===== config.mk =====
export PLATFORM = asap7
export DESIGN_NAME = decoder_scan_flat
export DESIGN_NICKNAME = d
export VERILOG_FILES = /design/src/rtl/decoder_pkg.sv /design/src/rtl/decoder_scan_if.sv /design/src/rtl/dwell_counter.sv /design/src/rtl/decoder_scan.sv /design/src/flat_wrapper.sv
export SDC_FILE = /design/constraint.sdc
export NUM_CORES = 1
export LEC_CHECK = 0
export BUFFER_PORTS_ARGS = -buffer_cell BUFx2_ASAP7_75t_R
export CORE_AREA = 1 1 5.1 5.3
export CORNER = BC
export DETAILED_ROUTE_END_ITERATION = 7
export DIE_AREA = 0 0 6.1 6.3
export GPL_ROUTABILITY_DRIVEN = 0
export MAX_ROUTING_LAYER = M5
export PLACE_DENSITY_LB_ADDON = 0.12
export RECOVER_POWER = 25
export SLEW_MARGIN = 40
export SYNTH_ARGS = -nofsm -noshare
export SYNTH_HDL_FRONTEND = slang
export SYNTH_SLANG_ARGS = --single-unit

===== constraint.sdc =====
# times in ps, capacitances in fF
create_clock -name clk -period 90 [get_ports clk]
set_input_delay 18 -clock clk [delete_from_list [all_inputs] [get_ports clk]]
set_output_delay 18 -clock clk [all_outputs]
set_load 0.5 [all_outputs]

===== src/rtl/decoder_pkg.sv =====
// Shared types and constants for the decoder_scan block: FSM state
// encoding, mode select values and default widths.
package decoder_pkg;

    typedef enum logic [1:0] {
        IDLE   = 2'd0,
        DIRECT = 2'd1,
        SCAN   = 2'd2
    } state_t;

    localparam logic MODE_DIRECT = 1'b0;
    localparam logic MODE_SCAN   = 1'b1;

    localparam int DEF_NUM_W   = 2;
    localparam int DEF_DWELL_W = 4;

endpackage : decoder_pkg


===== src/rtl/decoder_scan_if.sv =====
// Control and select bus of decoder_scan. The controller side (master)
// drives enable, mode, index and dwell; the decoder side (slave) returns
// the registered one-hot select and its status.
interface decoder_scan_if #(
    parameter int NUM_W   = decoder_pkg::DEF_NUM_W,
    parameter int DWELL_W = decoder_pkg::DEF_DWELL_W
);

    logic                  en;
    logic                  mode;
    logic                  num_valid;
    logic [NUM_W-1:0]      num;
    logic [DWELL_W-1:0]    dwell;
    logic [2**NUM_W-1:0]   decoder_out;
    logic                  out_valid;
    logic [NUM_W-1:0]      cur_idx;
    logic                  wrap;

    modport master (
        output en, mode, num_valid, num, dwell,
        input  decoder_out, out_valid, cur_idx, wrap
    );

    modport slave (
        input  en, mode, num_valid, num, dwell,
        output decoder_out, out_valid, cur_idx, wrap
    );

endinterface : decoder_scan_if


===== src/rtl/dwell_counter.sv =====
// Dwell-time counter for scan mode. Latches the dwell value on clear and
// on every advance, counts while running, and pulses adv_o in the cycle
// the count reaches the latched value, so each line is held dwell+1 cycles.
// Only instantiated when DECODER_SCAN_EN is defined.
module dwell_counter
    import decoder_pkg::*;
#(
    parameter int DWELL_W = DEF_DWELL_W
) (
    input  logic               clk,
    input  logic               rst_n,
    input  logic               clr_i,
    input  logic               run_i,
    input  logic [DWELL_W-1:0] dwell_i,
    output logic               adv_o
);

    logic [DWELL_W-1:0] cnt_q, cnt_d;
    logic [DWELL_W-1:0] limit_q, limit_d;

    assign adv_o = run_i && (cnt_q == limit_q);

    // Next count: restart and resample dwell on clear or advance, else count up.
    always_comb begin
        // NOTE: every signal assigned here gets a default first, so no path leaves it unassigned and no latch is inferred.
        cnt_d   = cnt_q;
        limit_d = limit_q;
        if (clr_i || adv_o) begin
            cnt_d   = '0;
            limit_d = dwell_i;
        end else if (run_i) begin
            cnt_d = cnt_q + 1'b1;
        end
    end

    // Counter and latched dwell registers with synchronous reset.
    always_ff @(posedge clk) begin
        // NOTE: non-blocking assignments so every register updates from pre-edge values regardless of statement order.
        if (!rst_n) begin
            cnt_q   <= '0;
            limit_q <= '0;
        end else begin
            cnt_q   <= cnt_d;
            limit_q <= limit_d;
        end
    end

endmodule : dwell_counter


===== src/rtl/decoder_scan.sv =====
// Registered binary-to-one-hot decoder with direct and scan modes.
// Direct mode decodes each qualified index; scan mode walks every output
// line, holding each for dwell+1 cycles, and pulses wrap on return to 0.
// Scan mode is built only when DECODER_SCAN_EN is defined; otherwise mode
// is ignored, wrap stays 0 and the block is direct-only.
module decoder_scan
    import decoder_pkg::*;
#(
    parameter int NUM_W   = DEF_NUM_W,
    parameter int DWELL_W = DEF_DWELL_W
) (
    input  logic           clk,
    input  logic           rst_n,
    decoder_scan_if.slave  bus
);

    localparam int OUT_W = 2**NUM_W;

    state_t             state_q, state_d;
    logic [OUT_W-1:0]   out_q, out_d;
    logic               valid_q, valid_d;
    logic [NUM_W-1:0]   idx_q, idx_d;
    logic               wrap_q, wrap_d;
    logic               mode_eff;

    function automatic logic [OUT_W-1:0] decode(input logic [NUM_W-1:0] i);
        decode    = '0;
        decode[i] = 1'b1;
    endfunction

`ifdef DECODER_SCAN_EN
    logic scan_entry;
    logic scan_stay;
    logic scan_adv;

    assign mode_eff   = bus.mode;
    // Entry and stay are derived from inputs and the current state only,
    // keeping the advance pulse free of any loop through state_d.
    assign scan_entry = bus.en && (bus.mode == MODE_SCAN) && (state_q != SCAN);
    assign scan_stay  = bus.en && (bus.mode == MODE_SCAN) && (state_q == SCAN);

    dwell_counter #(
        .DWELL_W (DWELL_W)
    ) u_dwell_counter (
        .clk     (clk),
        .rst_n   (rst_n),
        .clr_i   (scan_entry),
        .run_i   (scan_stay),
        .dwell_i (bus.dwell),
        .adv_o   (scan_adv)
    );
`else
    logic unused_scan_inputs;

    assign mode_eff           = MODE_DIRECT;
    assign unused_scan_inputs = ^{bus.mode, bus.dwell};
`endif

    // Next state and next registered outputs; en overrides mode and num_valid.
    always_comb begin
        state_d = state_q;
        out_d   = out_q;
        valid_d = valid_q;
        idx_d   = idx_q;
        wrap_d  = 1'b0;

        if (!bus.en) begin
            state_d = IDLE;
        end else if (mode_eff == MODE_SCAN) begin
            state_d = SCAN;
        end else begin
            state_d = DIRECT;
        end

        case (state_d)
            DIRECT: begin
                // Entering direct shows nothing until the first qualified index.
                if (state_q != DIRECT) begin
                    out_d   = '0;
                    valid_d = 1'b0;
                    idx_d   = '0;
                end else if (bus.num_valid) begin
                    out_d   = decode(bus.num);
                    valid_d = 1'b1;
                    idx_d   = bus.num;
                end
            end
`ifdef DECODER_SCAN_EN
            SCAN: begin
                if (state_q != SCAN) begin
                    out_d   = decode('0);
                    valid_d = 1'b1;
                    idx_d   = '0;
                end else if (scan_adv) begin
                    out_d   = decode(idx_q + 1'b1);
                    idx_d   = idx_q + 1'b1;
                    wrap_d  = (idx_q == '1);
                end
            end
`endif
            default: begin
                out_d   = '0;
                valid_d = 1'b0;
                idx_d   = '0;
            end
        endcase
    end

    // State and output registers; synchronous reset has top priority.
    always_ff @(posedge clk) begin
        if (!rst_n) begin
            state_q <= IDLE;
            out_q   <= '0;
            valid_q <= 1'b0;
            idx_q   <= '0;
            wrap_q  <= 1'b0;
        end else begin
            state_q <= state_d;
            out_q   <= out_d;
            valid_q <= valid_d;
            idx_q   <= idx_d;
            wrap_q  <= wrap_d;
        end
    end

    assign bus.decoder_out = out_q;
    assign bus.out_valid   = valid_q;
    assign bus.cur_idx     = idx_q;
    assign bus.wrap        = wrap_q;

endmodule : decoder_scan

===== src/flat_wrapper.sv =====
// flat-port wrapper written by rule: the top's interface ports become plain ports
module decoder_scan_flat import decoder_pkg::*;
#(
    parameter int NUM_W   = DEF_NUM_W,
    parameter int DWELL_W = DEF_DWELL_W
)
  (clk, rst_n, bus_en, bus_mode, bus_num_valid, bus_num, bus_dwell, bus_decoder_out, bus_out_valid, bus_cur_idx, bus_wrap);
  decoder_scan_if #(.NUM_W(NUM_W), .DWELL_W(DWELL_W)) bus_i ();
  input  logic clk;
  input  logic rst_n;
  input wire logic [$bits(bus_i.en)-1:0] bus_en;
  input wire logic [$bits(bus_i.mode)-1:0] bus_mode;
  input wire logic [$bits(bus_i.num_valid)-1:0] bus_num_valid;
  input wire logic [$bits(bus_i.num)-1:0] bus_num;
  input wire logic [$bits(bus_i.dwell)-1:0] bus_dwell;
  output wire logic [$bits(bus_i.decoder_out)-1:0] bus_decoder_out;
  output wire logic [$bits(bus_i.out_valid)-1:0] bus_out_valid;
  output wire logic [$bits(bus_i.cur_idx)-1:0] bus_cur_idx;
  output wire logic [$bits(bus_i.wrap)-1:0] bus_wrap;
  assign bus_i.en = bus_en;
  assign bus_i.mode = bus_mode;
  assign bus_i.num_valid = bus_num_valid;
  assign bus_i.num = bus_num;
  assign bus_i.dwell = bus_dwell;
  assign bus_decoder_out = bus_i.decoder_out;
  assign bus_out_valid = bus_i.out_valid;
  assign bus_cur_idx = bus_i.cur_idx;
  assign bus_wrap = bus_i.wrap;
  decoder_scan #(.NUM_W(NUM_W), .DWELL_W(DWELL_W)) u_core (.clk(clk), .rst_n(rst_n), .bus(bus_i));
endmodule

==> flow_summary.json, run 1 <==
{
  "detailroute.via_count": 368,
  "width_of_the_chip_microns": 6.100,
  "finalWirelength_microns": 79,
  "num-nets-final": 76,
  "final_cell_area_sq_um": 7.713,
  "clock_latency_ps": 27,
  "seq_area_sq_um": 2.333,
  "relSlewSlack_pct": 89.36,
  "grt_first_pass_wirelength_microns": 136,
  "worst-path-buf-inv": 2,
  "p_leak_nw": 5.223,
  "min_path_cells": 2,
  "detail_route.wl_per_cell_microns": 0.8495,
  "netlist_top_cells_area": "DFFHQNx1_ASAP7_75t_R 47%, OA21x2_ASAP7_75t_R 10%, INVx1_ASAP7_75t_R 7.9%, AND3x1_ASAP7_75t_R 7.0%, NOR2x1_ASAP7_75t_R 7.0%",
  "number_of_hold_slack_violations_in_the_final_timing_report": 0,
  "crit_family": "flip-flops",
  "maxSlewViolCount": 0,
  "cts_made_buffers": 3,
  "drt_pass1_iterations": 1,
  "failed_checks": "setup timing",
  "ctsLongestPathBuffers": 2,
  "power_switching_share_pct": 23.15,
  "worst_hold_startpoint": "bus_en",
  "synth_warnings": 1,
  "hp-class": "in -> reg",
  "path_class": "reg -> out",
  "grt_use_total_pct": 3.880,
  "grt_start_max_net_pins": 12,
  "drive_above_1_share_pct": 55.56,
  "tightest_slew_ps": 34.05,
  "cts-root-buf": "BUFx2_ASAP7_75t_R",
  "start_util_pct": 30.40,
  "worst_r2r_path_depth": 3,
  "pwr_density_cell_nw_per_um2": 33510,
  "seq_power_share_pct": 53.3,
  "crit_path_start_kind": "flip-flop",
  "min_delay_worst_endpoint": "u_core.state_q[0]",
  "antenna_violating_nets_post_route": 0,
  "cap_viol_max_count": 0,
  "synthDominantAreaCellType": "DFFHQNx1_ASAP7_75t_R",
  "portion_of_the_post_synthesis_area_used_by_sequential_elements_pct": 46.78,
  "dp_hpwl_microns": 62.80,
  "startpoint_of_the_lowest_slack_register_to_register_path": "u_core.state_q[0]",
  "outcome": "finished with violations",
  "detail_route.drc_violations": 0,
  "power.combinational.fraction_pct": 11.9,
  "timing.critical_path.cells": "INVx1 > BUFx3",
  "asyncSetResetFlopFracSynth_pct": 0,
  "post_synth_instance_area_sq_um": 4.986,
  "most_frequent_cell_after_synthesis": "INVx1_ASAP7_75t_R",
  "cpPeakStageDelay_ps": 39,
  "synth_commonest_cells": "9 x INVx1_ASAP7_75t_R, 8 x DFFHQNx1_ASAP7_75t_R, 5 x OA21x2_ASAP7_75t_R",
  "syn_to_final_growth_pct": 54.69,
  "multi_input_comb_area_sq_um": 1.852,
  "row_count": 15,
  "clock_pin_slew_of_the_registers_on_the_worst_case_setup_and_hold_paths_ps": 12,
  "postSynth.topFlopCell": "DFFHQNx1_ASAP7_75t_R",
  "antenna-diode-count": 0,
  "setup_viol": 10,
  "final_period_minus_worst_setup_slack_ps": 103.9,
  "core_region_area_sq_um": 16.40,
  "viasPerCell": 3.957,
  "postPlaceCellArea_sq_um": 6.926,
  "post_syn_instances": 40,
  "number_of_distinct_library_cells_after_synthesis": 12,
  "min_period_over_period_pct": 115.5,
  "io_buffer_count": 12,
  "design.die.area_sq_um": 38.43,
  "hold_slack_ps": 2.682,
  "clock_skew_ps": 1.437,
  "worstPathRequired_ps": 72,
  "synth.top_cell.area_share_pct": 46.78,
  "netSwitchingPower_mw": 0.05984,
  "h_tree_lvl_count": 1,
  "setup_ws_ps": -13.93,
  "worst_ir_drop_vdd_v": 0.006444,
  "synth_seq_cells": 8,
  "num-fill-cells": 107,
  "cp_max_stage_cell": "DFFHQNx1_ASAP7_75t_R",
  "rr_endpoint": "u_core.bus.cur_idx[1]",
  "clock_tree_from_tritoncts": "built",
  "dr.first_iter.drc_count": 0,
  "postCtsHoldBufs": 0,
  "critical_path_fanouts_max": 2,
  "rsz0062_at_grt": "true",
  "overflow": 0,
  "die-height_microns": 6.300,
  "net_count_of_the_mapped_netlist": 51,
  "io_pins": 19,
  "first_global_vias": 363,
  "crit_path_end_kind": "primary output",
  "flop2flop_setup_slack_ps": -4,
  "max_freq_ghz": 9.622,
  "clock_power_share_pct": 34.8,
  "postSynthAreaPerCell_sq_um": 0.1247,
  "timing.critical_path.arrival_ps": 86,
  "cellInternalPower_mw": 0.1986,
  "clock_sink_count": 8
}
==> placed cells by master (no fill, tap or decap) <==
cell	instances
BUFx3_ASAP7_75t_R	16
INVx1_ASAP7_75t_R	9
BUFx2_ASAP7_75t_R	8
DFFHQNx1_ASAP7_75t_R	8
OA21x2_ASAP7_75t_R	5
NOR2x1_ASAP7_75t_R	4
AND3x1_ASAP7_75t_R	4
NAND2x1_ASAP7_75t_R	2
OA211x2_ASAP7_75t_R	2
AND2x2_ASAP7_75t_R	1
INVx4_ASAP7_75t_R	1
AND2x4_ASAP7_75t_R	1
TIELOx1_ASAP7_75t_R	1
BUFx6f_ASAP7_75t_R	1
==> power by group through the flow <==
stage / Combinational [mW] / Sequential [mW] / Clock [mW]
after floorplan: 0.0177 / 0.142 / 0
after global placement: 0.0299 / 0.142 / 0
after detailed placement: 0.0300 / 0.142 / 0
after CTS: 0.0316 / 0.138 / 0.0913
after global routing: 0.0322 / 0.138 / 0.0974
final: 0.0307 / 0.138 / 0.0899
==> repair_timing <==
item | CTS | global route
setup endpoints to repair | 9 | 14
setup buffers | 5 | 1
resized for setup | 7 | 0
pin swaps | 1 | 0
hold endpoints to repair | 0 | 0
==> flip-flops by register name, summed over array words and instances (netlist names) <==
name	flops
u_core.bus.cur_idx	2
u_core.bus.decoder_out	4
u_core.bus.out_valid	1
u_core.state_q	1
==> per-layer routing <==
| layer | vias up | wire, microns | global-route usage (%) |
|---|---|---|---|
| M6 | 0 | 0 | - |
| M1 | 165 | - | - |
| M4 | 11 | 9 | 2.408 |
| M2 | 169 | 31 | 5.538 |
| M7 | - | 0 | - |
| M3 | 23 | 30 | 4.394 |
| M5 | 0 | 7 | 2.829 |
==> worst max-delay path by stage <==
stage	end	startpoint	slack, ps	depth (start not counted)
final	bus_decoder_out[3]	u_core.bus.decoder_out[3]	-14	2
after global routing	bus_decoder_out[1]	u_core.bus.decoder_out[1]	-17	2
after CTS	bus_decoder_out[3]	u_core.bus.decoder_out[3]	-14	2
after detailed placement	u_core.bus.decoder_out[3]	bus_num_valid	-8	4
after global placement	u_core.bus.decoder_out[0]	bus_num_valid	-8	4
after floorplan	u_core.bus.cur_idx[0]	u_core.state_q[0]	-6	3
==> cells by family (layout without fill, tap and decap cells) <==
logic type      Yosys count  in the layout  share of synthesized area (%)
compound gates            7              7                          14.91
buf+inv                  12             35                          14.04
flops                     8              8                          46.78
other cells               1              1                         0.8772
simple gates             12             12                          23.39
==> per-stage QoR <==
| stage | total power [mW] | setup WS, ps | TNS (ps) | util, % | cells |
|---|---|---|---|---|---|
| after floorplan | 0.1596 | -6.141 | -23.82 | - | 40 |
| after global placement | 0.1719 | -8.396 | -52.22 | 42.22 | 84 |
| after detailed placement | 0.1719 | -8.425 | -52.29 | 42.22 | 84 |
| final | 0.2585 | -13.93 | -98.60 | 47.02 | 93 |
| after CTS | 0.2608 | -14.25 | -101.3 | 46.84 | 92 |
| after global routing | 0.2674 | -17.38 | -136.4 | 47.02 | 93 |
==> final cells by class <==
type | count | share of cell area, %
Clock buffer | 3 | 2.836
Inverter | 10 | 6.238
Multi-Input combinational cell | 19 | 24.01
Sequential cell | 8 | 30.25
Tap cell | 30 | 11.34
Tie cell | 1 | 0.5671
Timing Repair Buffer | 22 | 24.76
No activity file was read; power rests on OpenSTA's default activity.
==> run 2: changes to the inputs <==
==> constraint.sdc (replaced) <==
# times in ps, capacitances in fF
create_clock -name clk -period 95 [get_ports clk]
set_input_delay 19 -clock clk [delete_from_list [all_inputs] [get_ports clk]]
set_output_delay 19 -clock clk [all_outputs]
set_load 0.5 [all_outputs]
==> run 2 against run 1 <==
  * The run still ends with setup timing unresolved
  * Clock skew decreased by 0.23 ps
  * Critical path depth unchanged
  * Total power decreased by 6.0%
  * Hold slack improved by 1.7 ps
  * Design area unchanged
  * Sequential power decreased by 5%
  * Register-to-register slack improved by 5 ps
  * Die area unchanged
  * Critical endpoint is now bus_out_valid
==> flow_summary.json, run 2 (synthesized netlist as in run 1, its figures left out) <==
{
  "fin_total_pwr_mw": 0.2429,
  "multi_input_comb_area_sq_um": 1.852,
  "core_region_area_sq_um": 16.40,
  "cap_viol_max_count": 0,
  "first_global_vias": 357,
  "overflow": 0,
  "worstPathRequired_ps": 76,
  "clock_pin_slew_of_the_registers_on_the_worst_case_setup_and_hold_paths_ps": 11,
  "finalWirelength_microns": 73,
  "hp-class": "in -> reg",
  "width_of_the_chip_microns": 6.100,
  "failed_checks": "setup timing",
  "setup_ws_ps": -9.773,
  "grt_first_pass_wirelength_microns": 131,
  "cellInternalPower_mw": 0.1882,
  "dp_hpwl_microns": 61.30,
  "viasPerCell": 3.688,
  "commonest_non_fill_non_tap_cell_in_the_layout": "BUFx3_ASAP7_75t_R",
  "number_of_hold_slack_violations_in_the_final_timing_report": 0,
  "outcome": "finished with violations",
  "crit_path_start_kind": "flip-flop",
  "cts-root-buf": "BUFx2_ASAP7_75t_R",
  "design.die.area_sq_um": 38.43,
  "io_pins": 19,
  "largest_register_ff_count": 4,
  "row_count": 15,
  "clock_latency_ps": 27,
  "setup_viol": 7,
  "pwr_density_cell_nw_per_um2": 31490,
  "relSlewSlack_pct": 89.71,
  "num-nets-final": 76,
  "power_switching_share_pct": 22.50,
  "flop2flop_setup_slack_ps": 1,
  "antenna_violating_nets_post_route": 0,
  "maxSlewViolCount": 0,
  "timing.critical_path.arrival_ps": 86,
  "max_freq_ghz": 9.544,
  "seq_power_share_pct": 53.8,
  "dr.first_iter.drc_count": 3,
  "power.combinational.fraction_pct": 11.9,
  "min_period_over_period_pct": 110.3,
  "tightest_slew_ps": 32.93,
  "postCtsHoldBufs": 0,
  "antenna-diode-count": 0,
  "clock_tree_from_tritoncts": "built",
  "clock_power_share_pct": 34.3,
  "syn_to_final_growth_pct": 54.69,
  "critical_path_fanouts_max": 2,
  "drt_pass1_iterations": 2,
  "final_period_minus_worst_setup_slack_ps": 104.8,
  "grt_start_max_net_pins": 12,
  "seq_area_sq_um": 2.333,
  "path_class": "reg -> out",
  "detail_route.wl_per_cell_microns": 0.7849,
  "clock_sink_count": 8,
  "num-fill-cells": 103,
  "cts_made_buffers": 3,
  "h_tree_lvl_count": 1,
  "p_leak_nw": 5.222,
  "start_util_pct": 30.40,
  "detail_route.drc_violations": 0,
  "drive_above_1_share_pct": 55.56,
  "ctsLongestPathBuffers": 2,
  "rsz0062_at_grt": "true",
  "grt_use_total_pct": 3.679,
  "clock_skew_ps": 1.209,
  "io_buffer_count": 12,
  "tns_ps": -60.78,
  "detailroute.via_count": 343,
  "layout.cells.most_common_list": "16 x BUFx3_ASAP7_75t_R, 9 x INVx1_ASAP7_75t_R, 8 x BUFx2_ASAP7_75t_R, 8 x DFFHQNx1_ASAP7_75t_R, 5 x OA21x2_ASAP7_75t_R",
  "crit_path_end_kind": "primary output",
  "die-height_microns": 6.300,
  "worst_ir_drop_vdd_v": 0.005304,
  "netSwitchingPower_mw": 0.05465
}
-- run 2: layer usage --
metal / up-vias / part of all wire, % / wire length (microns) / track usage [%]
M7: - / 0 / 0 / -
M6: 0 / 0 / 0 / -
M1: 165 / - / - / -
M5: 0 / 6.8 / 5 / 2.394
M4: 8 / 9.6 / 7 / 2.064
M2: 156 / 42 / 31 / 5.533
M3: 14 / 38 / 28 / 4.312
-- run 2: path summary, 6_finish.rpt --
kind,cells past startpoint,to,startpoint
worst max-delay path,2,bus_out_valid,u_core.bus.out_valid
worst max register to register,3,u_core.bus.cur_idx[1],u_core.state_q[0]
worst min-delay path,2,u_core.state_q[0],bus_en
worst min register to register,2,u_core.bus.cur_idx[1],u_core.bus.cur_idx[1]
-- run 2: stage by stage --
step	cell area (sq um)	hold slack (ps)	utilization, %	std cells	setup slack, ps
2_1_floorplan	4.986	20.90	-	40	-1.141
3_3_place_gp	6.926	33.23	42.22	84	-4.397
3_5_place_dp	6.926	33.28	42.22	84	-4.729
4_1_cts	7.684	3.373	46.84	92	-9.850
5_1_grt	7.713	3.820	47.02	93	-12.78
6_report	7.713	4.419	47.02	93	-9.773
-- run 2: timing repair --
item / 4_1_cts / 5_1_grt
resized for setup: 7 / 0
hold endpoints to repair: 0 / 0
setup endpoints to repair: 7 / 8
setup buffers: 5 / 1
pin swaps: 0 / 1
-- run 2: critical path, cell delays in order, from the launching register on --
cell and delay (ps):
DFFHQNx1_ASAP7_75t_R 37, INVx1_ASAP7_75t_R 9, BUFx3_ASAP7_75t_R 13
-- run 2: final cells by class --
cell class	count	area share (%)
flip-flops and latches	8	30.25
inverters	10	6.238
multi-input cells	19	24.01
well taps	30	11.34
repair buffers	22	24.76
tie cells	1	0.5671
clock buffers	3	2.836
-- run 2: power groups by stage --
stage                     sequential, mW  clock [mW]  combinational, mW
after CTS                          0.131      0.0852             0.0299
final                              0.131      0.0832             0.0290
after floorplan                    0.134           0             0.0167
after global placement             0.134           0             0.0284
after detailed placement           0.134           0             0.0283
after global routing               0.131      0.0889             0.0305
==> run 3: changes to the inputs <==
--- a/config.mk
+++ b/config.mk
@@ -5,6 +5,7 @@
 export SDC_FILE = /design/constraint.sdc
 export NUM_CORES = 1
 export LEC_CHECK = 0
+export ABC_AREA = 1
 export BUFFER_PORTS_ARGS = -buffer_cell BUFx2_ASAP7_75t_R
 export CORE_AREA = 1 1 5.1 5.3
 export CORNER = BC
==> run 3 against run 2 <==
  * The flow still finishes with violations (setup timing)
  * Critical endpoint is now bus_cur_idx[1]
  * Global-route usage is 0.87 points higher
  * Die area stayed put
  * Design area is 9.5% higher
==> flow_summary.json, run 3 <==
{
  "outcome": "finished with violations",
  "failed_checks": "setup timing",
  "detailroute.via_count": 396,
  "antenna-diode-count": 0,
  "flop2flop_setup_slack_ps": 3,
  "num-nets-final": 79,
  "final_period_minus_worst_setup_slack_ps": 105.5,
  "instances_no_fill": 96,
  "path_class": "reg -> out",
  "h_tree_lvl_count": 1,
  "largest_register_ff_count": 4,
  "core_region_area_sq_um": 16.40,
  "io_pins": 19,
  "clock_pin_slew_of_the_registers_on_the_worst_case_setup_and_hold_paths_ps": 12,
  "setup_ws_ps": -10.53,
  "clock_tree_from_tritoncts": "built",
  "width_of_the_chip_microns": 6.100,
  "clock_latency_ps": 27,
  "min_period_over_period_pct": 111.1,
  "synth.top_cell.area_share_pct": 38.28,
  "postCtsHoldBufs": 0,
  "tightest_slew_ps": 50.50,
  "number_of_hold_slack_violations_in_the_final_timing_report": 0,
  "net_count_of_the_mapped_netlist": 57,
  "worst_hold_startpoint": "bus_en",
  "fin_total_pwr_mw": 0.2466,
  "post-place-cells": 84,
  "cp_max_stage_cell": "DFFHQNx1_ASAP7_75t_R",
  "asyncSetResetFlopFracSynth_pct": 0,
  "relSlewSlack_pct": 84.22,
  "num-fill-cells": 102,
  "commonest_non_fill_non_tap_cell_in_the_layout": "BUFx3_ASAP7_75t_R",
  "min_delay_worst_endpoint": "u_core.state_q[0]",
  "drive_above_1_share_pct": 45.45,
  "grt_use_total_pct": 4.551,
  "synth_warnings": 1,
  "wl_m3_microns": 35,
  "rr_endpoint": "u_core.bus.cur_idx[0]",
  "cap_viol_max_count": 0,
  "detail_route.drc_violations": 0,
  "row_count": 15,
  "layout.cells.most_common_list": "16 x BUFx3_ASAP7_75t_R, 9 x INVx1_ASAP7_75t_R, 8 x BUFx2_ASAP7_75t_R, 8 x DFFHQNx1_ASAP7_75t_R, 7 x AOI21x1_ASAP7_75t_R",
  "wl_m4_microns": 9,
  "design.die.area_sq_um": 38.43,
  "first_global_vias": 431,
  "cpPeakStageDelay_ps": 39,
  "min_path_cells": 2,
  "overflow": 0,
  "dp_hpwl_microns": 64.10,
  "postSynth.topFlopCell": "DFFHQNx1_ASAP7_75t_R",
  "drt_pass1_iterations": 1,
  "detail_route.wl_per_cell_microns": 0.8229,
  "timing.critical_path.arrival_ps": 87,
  "number_of_distinct_library_cells_after_synthesis": 15,
  "start_util_pct": 37.15,
  "clock_sink_count": 8,
  "syn_to_final_growth_pct": 38.53,
  "seq_area_sq_um": 2.333,
  "maxSlewViolCount": 0,
  "hp-class": "in -> reg",
  "critical_path_fanouts_max": 2,
  "viasPerCell": 4.125,
  "routedLengthm2_microns": 28,
  "pwr_density_cell_nw_per_um2": 29220,
  "post_syn_instances": 46,
  "startpoint_of_the_lowest_slack_register_to_register_path": "u_core.bus.cur_idx[0]",
  "postSynthAreaPerCell_sq_um": 0.1325,
  "grt_start_max_net_pins": 10,
  "ctsLongestPathBuffers": 2,
  "crit_path_end_kind": "primary output",
  "io_buffer_count": 12,
  "dr.first_iter.drc_count": 0,
  "post_synth_instance_area_sq_um": 6.094,
  "grt_first_pass_wirelength_microns": 161,
  "max_freq_ghz": 9.476,
  "synth_commonest_cells": "9 x INVx1_ASAP7_75t_R, 8 x DFFHQNx1_ASAP7_75t_R, 7 x AOI21x1_ASAP7_75t_R",
  "synthDominantAreaCellType": "DFFHQNx1_ASAP7_75t_R",
  "worstPathRequired_ps": 76,
  "antenna_violating_nets_post_route": 0,
  "timing.critical_path.cells": "INVx1 > BUFx3",
  "cts_made_buffers": 3,
  "top_layer": "M5",
  "rsz0062_at_grt": "true",
  "crit_path_start_kind": "flip-flop",
  "worst_ir_drop_vdd_v": 0.007220,
  "worst_r2r_path_depth": 5,
  "synth_seq_cells": 8,
  "p_leak_nw": 5.261,
  "portion_of_the_post_synthesis_area_used_by_sequential_elements_pct": 38.28,
  "netlist_top_cells_area": "DFFHQNx1_ASAP7_75t_R 38%, AOI21x1_ASAP7_75t_R 13%, NAND3x1_ASAP7_75t_R 7.9%, NAND2x1_ASAP7_75t_R 7.2%, INVx1_ASAP7_75t_R 6.5%",
  "clock_skew_ps": 0.3263,
  "multi_input_comb_area_sq_um": 2.668,
  "most_frequent_cell_after_synthesis": "INVx1_ASAP7_75t_R",
  "die-height_microns": 6.300,
  "finalWirelength_microns": 79,
  "setup_viol": 7,
  "cts-root-buf": "BUFx2_ASAP7_75t_R"
}
[run 3: changes by cell type in the layout (fill, tap and decap cells not counted), sizes merged, moves of 2 or more]
| cell | before | now |
|---|---|---|
| NAND2 | 2 | 5 |
| AND3 | 4 | 0 |
| OA211 | 2 | 0 |
| NAND3 | 0 | 4 |
| AOI21 | 0 | 7 |
| OA21 | 5 | 0 |
[run 3: layout make-up]
| class | instances | area share, % |
|---|---|---|
| tie cells | 1 | 0.5181 |
| clock buffers | 3 | 2.591 |
| inverters | 11 | 6.390 |
| repair buffers | 21 | 20.90 |
| well taps | 30 | 10.36 |
| flip-flops and latches | 8 | 27.63 |
| multi-input cells | 22 | 31.61 |
[run 3: worst max path at each step]
stage | startpoint | depth (start not counted) | endpoint
after floorplan | u_core.state_q[0] | 3 | u_core.bus.cur_idx[1]
after global placement | bus_num_valid | 4 | u_core.bus.decoder_out[2]
after detailed placement | bus_num_valid | 4 | u_core.bus.decoder_out[1]
after CTS | u_core.bus.cur_idx[1] | 2 | bus_cur_idx[1]
after global routing | u_core.bus.decoder_out[0] | 2 | bus_decoder_out[0]
final | u_core.bus.cur_idx[1] | 2 | bus_cur_idx[1]
[run 3: cells by family (layout without fill, tap and decap cells)]
logic type	count (synthesis)	in the layout	synth area share [%]
AOI/OAI and AO/OA	7	7	13.40
buffers and inverters	15	35	17.22
DFF	8	8	38.28
other	1	1	0.7177
and+or+nand+nor	15	15	30.38
[run 3: per-layer routing]
| metal | up-vias | global-route usage [%] |
|---|---|---|
| M5 | 0 | 2.829 |
| M2 | 192 | 6.537 |
| M7 | - | - |
| M1 | 171 | - |
| M4 | 10 | 2.179 |
| M3 | 23 | 5.940 |
| M6 | 0 | - |
[run 3: metrics by stage]
step / hold WS, ps / setup slack (ps) / setup TNS [ps] / utilization, % / area, sq um
after CTS: 7.802 / -11.56 / -68.56 / 50.40 / 8.267
after global routing: 7.310 / -15.87 / -96.06 / 51.47 / 8.442
after floorplan: 21.15 / 7.339 / 0 / - / 6.094
after global placement: 35.58 / -3.760 / -17.14 / 44.71 / 7.334
after detailed placement: 35.83 / -4.146 / -17.35 / 44.71 / 7.334
final: 8.355 / -10.53 / -64.02 / 51.47 / 8.442
[run 3: worst max-delay path, delay by kind of cell (launching register included)]
family   cells  cell delay [ps]
flops        1               39
buf+inv      2               19
[run 3: where the power goes]
part           switching, mW  internal [mW]  total [mW]  leakage (nW)
clock                 0.0427         0.0423      0.0849         0.130
combinational         0.0200         0.0116      0.0316          3.82
sequential          0.000839          0.129       0.130          1.31
total                 0.0635          0.183       0.247          5.26
[run 3: timing repair]
| item | 4_1_cts | 5_1_grt |
|---|---|---|
| gates resized for setup | 7 | 0 |
| cloned | 0 | 0 |
| setup buffers | 7 | 2 |
| pin swaps | 0 | 0 |
| setup endpoints to repair | 7 | 7 |
